## config.mk

```make
export PLATFORM = ihp-sg13g2
export DESIGN_NAME = ctrl_blk_param
export DESIGN_NICKNAME = d
export VERILOG_FILES = /design/src/rtl/ctrl_blk_param.sv
export SDC_FILE = /design/constraint.sdc
export NUM_CORES = 1
export LEC_CHECK = 0
export BUFFER_PORTS_ARGS = -buffer_cell sg13g2_buf_2
export CAP_MARGIN = 25
export CELL_PAD_IN_SITES_DETAIL_PLACEMENT = 0
export CELL_PAD_IN_SITES_GLOBAL_PLACEMENT = 2
export CORE_ASPECT_RATIO = 0.5
export CORE_MARGIN = 17
export CORE_UTILIZATION = 42
export CTS_BUF_LIST = sg13g2_buf_4 sg13g2_buf_8 sg13g2_buf_16
export CTS_CLUSTER_SIZE = 8
export DETAILED_ROUTE_END_ITERATION = 10
export PLACE_DENSITY_LB_ADDON = 0.2
export SYNTH_ARGS = -nofsm -noshare
export SYNTH_HDL_FRONTEND = slang
export SYNTH_SLANG_ARGS = --single-unit
```

## constraint.sdc

```tcl
create_clock -name clk_50 -period 3.04 [get_ports clk_50]
set_clock_uncertainty 0.2 [all_clocks]
set_input_delay 0.152 -clock clk_50 [delete_from_list [all_inputs] [get_ports clk_50]]
set_output_delay 0.152 -clock clk_50 [all_outputs]
set_load 0.1 [all_outputs]
```

## src/rtl/ctrl_blk_param.sv

```systemverilog
// ctrl_blk_param: serial word framer plus header/payload packet FSM driving a FIFO write port.
// Defining CTRL_BLK_CHECKSUM_EN adds a trailing checksum word after the payload.
module ctrl_blk_param #(
  parameter int                DATA_W        = 8,
  parameter logic [DATA_W-1:0] HDR_TEMP      = 8'hA5,
  parameter logic [DATA_W-1:0] HDR_CHECK     = 8'hC3,
  parameter int                PAYLOAD_BYTES = 4,
  parameter bit                MSB_FIRST     = 1'b1
) (
  input  logic              clk_50,
  input  logic              reset,
  input  logic              serial_data,
  input  logic              data_ena,
  input  logic              fifo_full,
  output logic              wr_fifo,
  output logic [DATA_W-1:0] fifo_data,
  output logic              byte_assembled,
  output logic [1:0]        pkt_type,
  output logic              pkt_done,
  output logic              frame_err,
  output logic              ovf_err,
  output logic              chk_err
);
  localparam int CW = $clog2(DATA_W + 2);

  typedef enum logic [1:0] {HEADER, PAYLOAD, CHECKSUM} state_t;

  state_t            state, state_nx;
  logic [DATA_W-1:0] shreg;
  logic [CW-1:0]     bit_cnt;
  logic              ena_d, fall, good, last;
  logic [7:0]        byte_cnt, byte_cnt_nx;
  logic              wr_nx, ba_nx, done_nx, ferr_nx, ovf_nx;
  logic [1:0]        type_nx;
  logic [DATA_W-1:0] data_nx;
`ifdef CTRL_BLK_CHECKSUM_EN
  logic [DATA_W-1:0] sum, sum_nx;
  logic              chk_nx;
`endif

  // a word ends on the first idle sample after data_ena was high
  assign fall = ~data_ena & ena_d;
  assign good = fall && (bit_cnt == CW'(DATA_W));
  assign last = (byte_cnt == 8'(PAYLOAD_BYTES - 1));

  always_ff @(posedge clk_50) begin
    if (reset) begin
      state          <= HEADER;
      shreg          <= '0;
      bit_cnt        <= '0;
      ena_d          <= 1'b0;
      byte_cnt       <= '0;
      wr_fifo        <= 1'b0;
      fifo_data      <= '0;
      byte_assembled <= 1'b0;
      pkt_type       <= 2'b00;
      pkt_done       <= 1'b0;
      frame_err      <= 1'b0;
      ovf_err        <= 1'b0;
    end else begin
      state <= state_nx;
      ena_d <= data_ena;
      if (data_ena) begin
        if (MSB_FIRST) shreg <= {shreg[DATA_W-2:0], serial_data};
        else           shreg <= {serial_data, shreg[DATA_W-1:1]};
      end
      if (fall)
        bit_cnt <= '0;
      else if (data_ena && bit_cnt != CW'(DATA_W + 1))
        bit_cnt <= bit_cnt + 1'b1;
      byte_cnt       <= byte_cnt_nx;
      wr_fifo        <= wr_nx;
      fifo_data      <= data_nx;
      byte_assembled <= ba_nx;
      pkt_type       <= type_nx;
      pkt_done       <= done_nx;
      frame_err      <= ferr_nx;
      ovf_err        <= ovf_nx;
    end
  end

  always_comb begin
    state_nx = state;
    if (fall) begin
      if (!good) state_nx = HEADER;
      else begin
        case (state)
          HEADER:   if (shreg == HDR_TEMP || shreg == HDR_CHECK) state_nx = PAYLOAD;
`ifdef CTRL_BLK_CHECKSUM_EN
          PAYLOAD:  if (last) state_nx = CHECKSUM;
`else
          PAYLOAD:  if (last) state_nx = HEADER;
`endif
          CHECKSUM: state_nx = HEADER;
          default:  state_nx = HEADER;
        endcase
      end
    end
  end

  always_comb begin
    wr_nx       = 1'b0;
    ba_nx       = 1'b0;
    done_nx     = 1'b0;
    ferr_nx     = 1'b0;
    data_nx     = fifo_data;
    type_nx     = pkt_type;
    ovf_nx      = ovf_err;
    byte_cnt_nx = byte_cnt;
`ifdef CTRL_BLK_CHECKSUM_EN
    sum_nx = sum;
    chk_nx = 1'b0;
`endif
    if (fall) begin
      if (!good) begin
        ferr_nx     = 1'b0 | 1'b1;
        byte_cnt_nx = '0;
      end else begin
        ba_nx = 1'b1;
        case (state)
          HEADER: begin
            if (shreg == HDR_TEMP)       type_nx = 2'b01;
            else if (shreg == HDR_CHECK) type_nx = 2'b10;
            else                         type_nx = 2'b00;
            byte_cnt_nx = '0;
`ifdef CTRL_BLK_CHECKSUM_EN
            sum_nx = shreg;
`endif
          end
          PAYLOAD: begin
            // dropped words still count toward the packet length
            if (!fifo_full) begin
              wr_nx   = 1'b1;
              data_nx = shreg;
            end else begin
              ovf_nx = 1'b1;
            end
            byte_cnt_nx = last ? '0 : byte_cnt + 8'd1;
`ifdef CTRL_BLK_CHECKSUM_EN
            sum_nx = sum + shreg;
`else
            done_nx = last;
`endif
          end
          CHECKSUM: begin
`ifdef CTRL_BLK_CHECKSUM_EN
            done_nx = 1'b1;
            chk_nx  = (shreg != sum);
`endif
          end
          default: ;
        endcase
      end
    end
  end

`ifdef CTRL_BLK_CHECKSUM_EN
  always_ff @(posedge clk_50) begin
    if (reset) begin
      sum     <= '0;
      chk_err <= 1'b0;
    end else begin
      sum     <= sum_nx;
      chk_err <= chk_nx;
    end
  end
`else
  assign chk_err = 1'b0;
`endif

endmodule

```

==> results of run 1 <==
state kept, by name, summed over array words and instances, names as in the netlist:
| register | count |
|---|---|
| frame_err | 1 |
| pkt_type | 2 |
| fifo_data | 8 |
| ena_d | 1 |
| wr_fifo | 1 |
| bit_cnt | 4 |
| byte_assembled | 1 |
| state | 1 |
| byte_cnt | 8 |
| pkt_done | 1 |
| ovf_err | 1 |
| shreg | 8 |
cells by family after synthesis:
group	synth area share [%]
and+or+nand+nor	28.1
buffers and inverters	3.84
AOI/OAI and AO/OA	7.36
muxes	4.87
DFF	54.1
other	0.433
xor gates and xnor gates	1.30
final timing paths:
check             slack [ns]  cells after the start        start            to
setup / recovery        1.34                      8     data_ena   byte_cnt[6]
hold / removal          0.10                      2  pkt_type[1]   pkt_type[1]
setup reg to reg        1.52                      5   bit_cnt[2]  fifo_data[4]
hold reg to reg         0.10                      2  pkt_type[1]   pkt_type[1]
placed cells by master, fill, tap and decap left out, drive strengths merged:
master	Yosys	layout
nand2	18	18
nand4	7	7
nor4	6	6
tielo	1	1
dlygate4sd3	0	4
xor2	3	3
or2	3	3
or4	4	4
o21ai	7	7
nor2	10	10
nand3	6	6
or3	1	1
dfrbpq	37	37
nor3	4	4
a21o	2	2
nor2b	22	22
mux2	9	9
and2	3	3
buf	11	41
and3	2	2
tiehi	1	37
nand2b	13	13
and4	1	1
inv	4	7
a22oi	2	2
a21oi	15	15
power by group through the flow:
stage	logic [mW]	clock network [mW]	registers (mW)
global placement	0.0328	0	0.672
detailed placement	0.0331	0	0.672
floorplan	0.0240	0	0.673
global route	0.0414	0.252	0.663
CTS	0.0363	0.232	0.663
finish	0.0368	0.222	0.664
layout make-up:
type / instances / area, sq um
Fill cell: 451 / 3620
Timing Repair Buffer: 36 / 332
Clock inverter: 3 / 16.3
Multi-Input combinational cell: 138 / 1400
Inverter: 4 / 21.8
Clock buffer: 9 / 131
Sequential cell: 37 / 1810
Tie cell: 38 / 276
what timing repair did:
action | in CTS | in global routing
endpoints found under the setup margin | 0 | 0
resized for setup | 0 | 0
hold endpoints to repair | 9 | 0
hold buffers | 4 | 0
per-layer routing:
layer   up-vias  GRT usage (%)  part of all wire [%]
Metal5        -              0                     0
Metal4        0              0                  0.81
Metal3       10           7.66                    43
Metal2      608           13.6                    56
Metal1      792              -                     -
worst max-delay path, cell delays in order:
cell	delay (ns)
dlygate4sd3_1	0.36
buf_2	0.11
nand2b_2	0.14
buf_1	0.14
buf_1	0.14
or4_1	0.32
nor4_1	0.16
a21o_1	0.10
==> out/metrics.csv, run 1 <==
stage;metric;value;unit
die;fp.dieW;160;microns
synthesis;ys_ff_latch;37;
timing;whs;0.104;ns
power;p_int;0.786;mW
flow_run;maxCapViolations;0;
worst_setup_path;worstSetupEndpointType;register;
die;n_tap_cell;0;
worst_setup_path;crit_arrival;1.62;ns
die;fp.coreArea;7610;sq um
placement;gp_congestion;0.465;
global_route;overflow;0;
cells_and_area;num_antenna_cells;0;
timing;layout_setup_ws;1.34;ns
global_route;grt_pass1_vias;1511;
die;die_area;15600;sq um
clock_tree;cts_tree;done;
power;switching_share;14.8;%
cells_and_area;syn2layout_area_growth;18.9;%
drt;routed_via_density;5.32;
global_route;antenna_found_initial;0;
timing;setup_tns;0;ns
global_route;grt_max_degree;9;
drt;firstDrtPassIters;4;
cells_and_area;final_cells;265;
synthesis;synth.most_common_cell;dfrbpq_1;
die;start_util;44.1;%
die;die_h;97.2;microns
placement;hpwlAfterDp;3.87;mm
timing;finalCritPeriodShare;56.0;%
power;power.density;231;nW/um^2
synthesis;yosys_most_used_dff;dfrbpq_1;
timing;relSlewSlack;85.3;%
drt;wl_metal3;2.21;mm
cells_and_area;finalInstanceArea;3990;sq um
clock_tree;root_buffer;buf_4;
timing;rsz0062_at_grt;false;
drt;ant_nets;0;
placement;dp_slack;1.49;ns
worst_setup_path;crit_required;2.95;ns
placement;portBuffers;19;
power;total_power;0.922;mW
drt;drt_iter0_drc;74;
status;run_status;completed;
synthesis;syn_area_per_cell;17.5;sq um
drt;metal4WireLength;42;microns
synthesis;yosys-top-cells-count;dfrbpq_1 (37), nor2b_1 (21), nand2_1 (18);
synthesis;ys_seq_area_share;54.1;%
timing;worst_slew_pin_slew;0.369;ns
synthesis;yosys-top-cells-area;dfrbpq_1 (54%), nor2b_1 (5.7%), mux2_1 (4.9%);
cells_and_area;drive_gt1_share;12.1;%
power;power_switching;0.136;mW
clock_tree;cts_buffer_depth;2;
placement;dp_cells;249;
timing;final-max-slew-violation-count;0;
drt;drt-total-wl;5.18;mm
synthesis;yosys.area.top_type;dfrbpq_1;
power;seqPwrFrac;72.0;%
global_route;grt_usage;5.10;%
synthesis;synth_cell_types;31;
timing;fanout_violations;0;
drt;wl_per_cell;19.6;microns
power;clock_power_share;24.1;%
timing;hold_viol;0;
worst_setup_path;critPathMaxFanout;8;
timing;finalSetupViolations;0;
clock_tree;clkLatencyLatePin;0.23;ns
die;num_rows;16;
synthesis;synth_top_area_share;54.1;%
power;ir_drop;1.84;mV
cells_and_area;utilization;52.4;%
clock_tree;cts_sinks;37;
synthesis;yosysWarnings;1;
worst_setup_path;crit_type;in -> reg;
clock_tree;cts_htree_levels;3;
timing;period_minus_slack;1.70;ns
die;ios;21;
timing;fmax;588;MHz
drt;drc;0;
clock_tree;postCtsSetupRepairBufs;0;
synthesis;synth.cell_area;3350;sq um
cells_and_area;layout.nets;269;
clock_tree;clk_pin_slew_worst_paths;0.04;ns
power;p_comb_share;4.0;%
hold_path;hold_path_class;reg -> reg;
global_route;grt_pass1_wl;8.91;mm
power;leakage;239;nW
worst_setup_path;startpoint_type;input port;
drt;wl_metal2;2.93;mm
clock_tree;cts_buffers;9;
synthesis;syn_inst;192;
placement;placed_cell_area;3770;sq um
drt;dr_total_vias;1410;
(Power assumes the default switching activity.)
==> run 2, diff against run 1 <==
--- a/config.mk
+++ b/config.mk
@@ -11,7 +11,7 @@
 export CELL_PAD_IN_SITES_GLOBAL_PLACEMENT = 2
 export CORE_ASPECT_RATIO = 0.5
 export CORE_MARGIN = 17
-export CORE_UTILIZATION = 42
+export CORE_UTILIZATION = 36
 export CTS_BUF_LIST = sg13g2_buf_4 sg13g2_buf_8 sg13g2_buf_16
 export CTS_CLUSTER_SIZE = 8
 export DETAILED_ROUTE_END_ITERATION = 10
==> constraint.sdc (replaced) <==
create_clock -name clk_50 -period 1.5 [get_ports clk_50]
set_clock_uncertainty 0.2 [all_clocks]
set_input_delay 0.075 -clock clk_50 [delete_from_list [all_inputs] [get_ports clk_50]]
set_output_delay 0.075 -clock clk_50 [all_outputs]
set_load 0.1 [all_outputs]
==> out/metrics.csv, run 2 (same netlist as run 1, synthesis figures left out) <==
stage;metric;value;unit
timing;fmax;710;MHz
die;die_area;17400;sq um
hold_path;worstHoldEndpoint;ovf_err;
power;power.density;466;nW/um^2
placement;portBuffers;19;
drt;ant_nets;0;
power;ir_drop;2.56;mV
cells_and_area;syn2layout_area_growth;19.9;%
worst_setup_path;r2r-end;fifo_data[7];
placement;gp_congestion;0.483;
timing;period_minus_slack;1.41;ns
cells_and_area;mostFrequentLayoutCells;dfrbpq_1 (37), tiehi (37), nor2b_1 (21);
hold_path;hold_depth;2;
power;power_switching;0.280;mW
worst_setup_path;startpoint_type;input port;
clock_tree;clk_pin_slew_worst_paths;0.04;ns
cells_and_area;layout.nets;272;
die;n_tap_cell;0;
global_route;grt_pass1_wl;8.93;mm
drt;dr_total_vias;1408;
power;p_comb_share;3.9;%
drt;drc;0;
power;switching_share;15.0;%
drt;routed_via_density;5.25;
worst_setup_path;slowest_stage;dlygate4sd3_1;
timing;final-max-slew-violation-count;0;
worst_setup_path;r2r_cells;5;
timing;rsz0062_at_grt;false;
cells_and_area;drive_gt1_share;12.7;%
worst_setup_path;critPathMaxFanout;8;
cells_and_area;final_cells;268;
cells_and_area;num_antenna_cells;0;
timing;whs;0.0872;ns
power;p_int;1.59;mW
clock_tree;cts_buffer_depth;2;
power;seqPwrFrac;71.9;%
timing;setup_tns;0;ns
clock_tree;clkLatencyLatePin;0.22;ns
timing;relSlewSlack;91.2;%
worst_setup_path;worstSetupEndpointType;register;
timing;fanout_violations;0;
hold_path;hold_path_class;reg -> reg;
timing;worst_slew_pin_slew;0.221;ns
placement;dp_cells;252;
die;start_util;38.4;%
drt;firstDrtPassIters;4;
worst_setup_path;crit_top_cell;buf_2;
power;leakage;305;nW
worst_setup_path;crit_arrival;1.32;ns
worst_setup_path;cp.depth;7;
timing;finalCritPeriodShare;93.9;%
worst_setup_path;cp_top_family;buffers and inverters;
global_route;grt_max_degree;9;
die;fp.coreArea;8730;sq um
cells_and_area;top_regs;byte_cnt x8, fifo_data x8, shreg x8;
drt;drt-total-wl;5.32;mm
clock_tree;cts_buffers;9;
worst_setup_path;crit_required;1.41;ns
die;ios;21;
hold_path;hold_start;ovf_err;
worst_setup_path;path_buf_inv;3;
power;clock_power_share;24.2;%
die;fp.dieW;170;microns
clock_tree;cts_htree_levels;3;
placement;hpwlAfterDp;3.97;mm
timing;hold_viol;0;
clock_tree;cts_sinks;37;
worst_setup_path;slowest_delay;0.36;ns
worst_setup_path;r2r_start;bit_cnt[2];
die;num_rows;17;
global_route;grt_pass1_vias;1477;
drt;drt_iter0_drc;67;
status;run_status;completed;
worst_setup_path;path_cells;dlygate4sd3_1 -> buf_2 -> nand2b_2 -> nor4_2 -> nor2b_2 -> buf_2 -> mux2_1;
worst_setup_path;crit_type;in -> reg;
cells_and_area;fill_cells;546;
clock_tree;root_buffer;buf_4;
drt;wl_per_cell;19.8;microns
global_route;overflow;0;
global_route;grt_usage;4.62;%
power;total_power;1.87;mW
timing;finalSetupViolations;0;
die;die_h;102;microns
worst_setup_path;reg2reg_setup_slack;0.14;ns
clock_tree;cts_tree;done;
flow_run;maxCapViolations;0;
global_route;antenna_found_initial;0;
-- run 2: cell types whose count changed in the layout (fill, tap and decap cells not counted) --
cell,before,now
buf_1,13,15
buf_2,19,20
nor4_1,5,4
nor4_2,1,2
-- run 2: cell type report --
class | count | area, sq um | share of cell area (%)
sequential | 37 | 1810 | 45.1
multi-input combinational | 138 | 1410 | 35.0
timing repair buffer | 39 | 356 | 8.84
tie | 38 | 276 | 6.86
clock buffer | 9 | 131 | 3.25
inverter | 4 | 21.8 | 0.542
clock inverter | 3 | 16.3 | 0.406
-- run 2: tightest hold or removal path, cell delays in order (launching register included) --
cell and delay, ns:
dfrbpq_1 0.18, a21oi_1 0.05, nor2_1 0.03
-- run 2: power by group through the flow --
stage / clock, mW / sequential, mW / combinational [mW]
2_1_floorplan: 0 / 1.36 / 0.0487
3_3_place_gp: 0 / 1.36 / 0.0654
3_5_place_dp: 0 / 1.36 / 0.0659
4_1_cts: 0.471 / 1.35 / 0.0724
5_1_grt: 0.510 / 1.35 / 0.0829
6_report: 0.453 / 1.35 / 0.0737
-- run 2: repair_timing --
item	4_1_cts	5_1_grt
setup endpoints to repair	0	2
hold endpoints to repair	12	0
setup buffers	0	0
hold buffers	4	0
resized for setup	0	1
-- run 2: how the worst max path moves through the flow --
| stage | start | end | slack (ns) |
|---|---|---|---|
| 3_3_place_gp | bit_cnt[2] | fifo_data[4] | 0.19 |
| 2_1_floorplan | bit_cnt[2] | fifo_data[1] | 0.26 |
| 6_report | data_ena | fifo_data[7] | 0.09 |
| 4_1_cts | data_ena | pkt_type[1] | 0.07 |
| 3_5_place_dp | bit_cnt[2] | fifo_data[5] | 0.17 |
| 5_1_grt | data_ena | fifo_data[2] | 0.005 |
-- run 2: routing by layer --
layer / global-route usage, % / routed length [microns] / up-vias
Metal3: 7.83 / 2370 / 8
Metal2: 11.0 / 2920 / 603
Metal4: 0 / 34 / 0
Metal1: - / - / 797
Metal5: 0 / 0 / -
-- run 2: per-stage QoR --
step | util (%) | cell area (sq um) | worst slack [ns]
CTS | 45.9 | 4010 | 0.0689
floorplan | - | 3610 | 0.259
global route | 46.1 | 4020 | 0.00462
global placement | 43.5 | 3800 | 0.190
finish | 46.1 | 4020 | 0.0910
detailed placement | 43.5 | 3800 | 0.172
==> run 3, diff against run 2 <==
--- a/config.mk
+++ b/config.mk
@@ -16,6 +16,7 @@
 export CTS_CLUSTER_SIZE = 8
 export DETAILED_ROUTE_END_ITERATION = 10
 export PLACE_DENSITY_LB_ADDON = 0.2
+export RECOVER_POWER = 100
 export SYNTH_ARGS = -nofsm -noshare
 export SYNTH_HDL_FRONTEND = slang
 export SYNTH_SLANG_ARGS = --single-unit
==> constraint.sdc (replaced) <==
create_clock -name clk_50 -period 1.5 [get_ports clk_50]
set_clock_uncertainty 0.2 [all_clocks]
set_input_delay 0.15 -clock clk_50 [delete_from_list [all_inputs] [get_ports clk_50]]
set_output_delay 0.15 -clock clk_50 [all_outputs]
set_load 0.1 [all_outputs]
==> out/metrics.csv, run 3 (same netlist as run 1, synthesis figures left out) <==
stage;metric;value;unit
timing;relSlewSlack;83.0;%
power;total_power;1.87;mW
hold_path;hold_path_class;in -> reg;
die;start_util;38.4;%
timing;finalCritPeriodShare;96.9;%
die;n_tap_cell;0;
timing;hold_viol;0;
cells_and_area;finalInstanceArea;3980;sq um
cells_and_area;syn2layout_area_growth;18.8;%
clock_tree;cts_sinks;37;
drt;firstDrtPassIters;3;
placement;hpwlAfterDp;4.01;mm
power;ir_drop;3.08;mV
power;leakage;309;nW
worst_setup_path;path_cells;dlygate4sd3_1 -> buf_2 -> or2_1 -> or4_1 -> nor4_1 -> a21o_1;
worst_setup_path;crit_type;in -> reg;
die;die_area;17400;sq um
timing;finalSetupViolations;0;
status;run_status;completed;
global_route;grt_pass1_vias;1484;
placement;portBuffers;19;
die;die_h;102;microns
clock_tree;clkLatencyLatePin;0.22;ns
cells_and_area;num_antenna_cells;0;
worst_setup_path;startpoint_type;input port;
flow_run;maxCapViolations;0;
clock_tree;cts_htree_levels;3;
power;clock_power_share;24.1;%
worst_setup_path;path_buf_inv;2;
timing;fanout_violations;0;
clock_tree;clk_pin_slew_worst_paths;0.04;ns
clock_tree;cts_tree;done;
global_route;grt_max_degree;9;
cells_and_area;top_regs;byte_cnt x8, fifo_data x8, shreg x8;
global_route;overflow;0;
placement;dp_cells;251;
timing;final-max-slew-violation-count;0;
power;power.density;470;nW/um^2
worst_setup_path;cp_top_family;simple AND/OR/NAND/NOR gates;
timing;setup_tns;0;ns
global_route;grt_pass1_wl;8.93;mm
timing;rsz0062_at_grt;false;
power;seqPwrFrac;71.9;%
drt;routed_via_density;5.19;
timing;fmax;688;MHz
global_route;antenna_found_initial;0;
worst_setup_path;slowest_delay;0.36;ns
power;power_switching;0.279;mW
cells_and_area;final_cells;267;
clock_tree;cts_buffer_depth;2;
timing;worst_slew_pin_slew;0.425;ns
placement;placed_cell_area;3790;sq um
die;fp.coreArea;8730;sq um
power;p_int;1.59;mW
die;num_rows;17;
clock_tree;cts_buffers;9;
drt;dr_total_vias;1385;
cells_and_area;layout.nets;271;
cells_and_area;register_area;1810;sq um
worst_setup_path;worstSetupEndpointType;register;
clock_tree;root_buffer;buf_4;
cells_and_area;mostFrequentLayoutCells;dfrbpq_1 (37), tiehi (37), buf_1 (27);
worst_setup_path;crit_required;1.41;ns
cells_and_area;drive_gt1_share;7.49;%
cells_and_area;utilization;45.6;%
drt;drt-total-wl;5.41;mm
power;switching_share;14.9;%
die;ios;21;
worst_setup_path;crit_arrival;1.36;ns
global_route;grt_usage;4.60;%
worst_setup_path;critPathMaxFanout;8;
cells_and_area;fill_cells;541;
die;fp.dieW;170;microns
drt;ant_nets;0;
worst_setup_path;slowest_stage;dlygate4sd3_1;
placement;gp_congestion;0.484;
cells_and_area;multi_input_area;1400;sq um
timing;period_minus_slack;1.45;ns
drt;drc;0;
power;p_comb_share;4.0;%
drt;drt_iter0_drc;50;
drt;wl_per_cell;20.3;microns
[run 3: metal layers]
| layer | vias to the layer above | global-route usage (%) | wire length [microns] |
|---|---|---|---|
| Metal5 | - | 0 | 0 |
| Metal4 | 0 | 0 | 26 |
| Metal3 | 8 | 7.85 | 2420 |
| Metal2 | 580 | 10.8 | 2960 |
| Metal1 | 797 | - | - |
[run 3: area by class of cell]
type | count | share of cell area, %
Sequential cell | 37 | 45.5
Multi-Input combinational cell | 138 | 35.2
Timing Repair Buffer | 38 | 8.15
Tie cell | 38 | 6.92
Clock buffer | 9 | 3.28
Inverter | 4 | 0.546
Clock inverter | 3 | 0.410
[run 3: power groups by stage]
stage / registers (mW) / logic, mW / clock network (mW)
after global placement: 1.36 / 0.0659 / 0
after detailed placement: 1.36 / 0.0666 / 0
after floorplan: 1.36 / 0.0487 / 0
after CTS: 1.35 / 0.0731 / 0.474
final: 1.35 / 0.0744 / 0.451
after global routing: 1.35 / 0.0827 / 0.513
[run 3: what timing repair did]
action | CTS | global route
endpoints found under the setup margin | 0 | 5
resized for setup | 0 | 3
hold endpoints to repair | 10 | 0
setup buffers | 0 | 0
hold buffers | 4 | 0
[run 3: final timing paths]
check,slack [ns],depth (start not counted),startpoint,to
max,0.05,6,reset,byte_cnt[6]
min,0.06,4,data_ena,bit_cnt[0]
max reg2reg,0.13,5,bit_cnt[2],fifo_data[0]
min reg2reg,0.09,2,ovf_err,ovf_err
[run 3: worst reg2reg max path, delay by kind of cell, from the launching register on]
family	cells	stage delay, ns
simple gates	3	0.52
flops	1	0.19
mux	1	0.19
buf+inv	1	0.16
[run 3: through the flow]
step                      setup WS, ns  hold WS (ns)
after floorplan                  0.259        0.0558
after global placement           0.159        0.0713
after detailed placement         0.106        0.0884
after CTS                       0.0795        0.0313
after global routing           0.00252        0.0453
final                           0.0472        0.0560
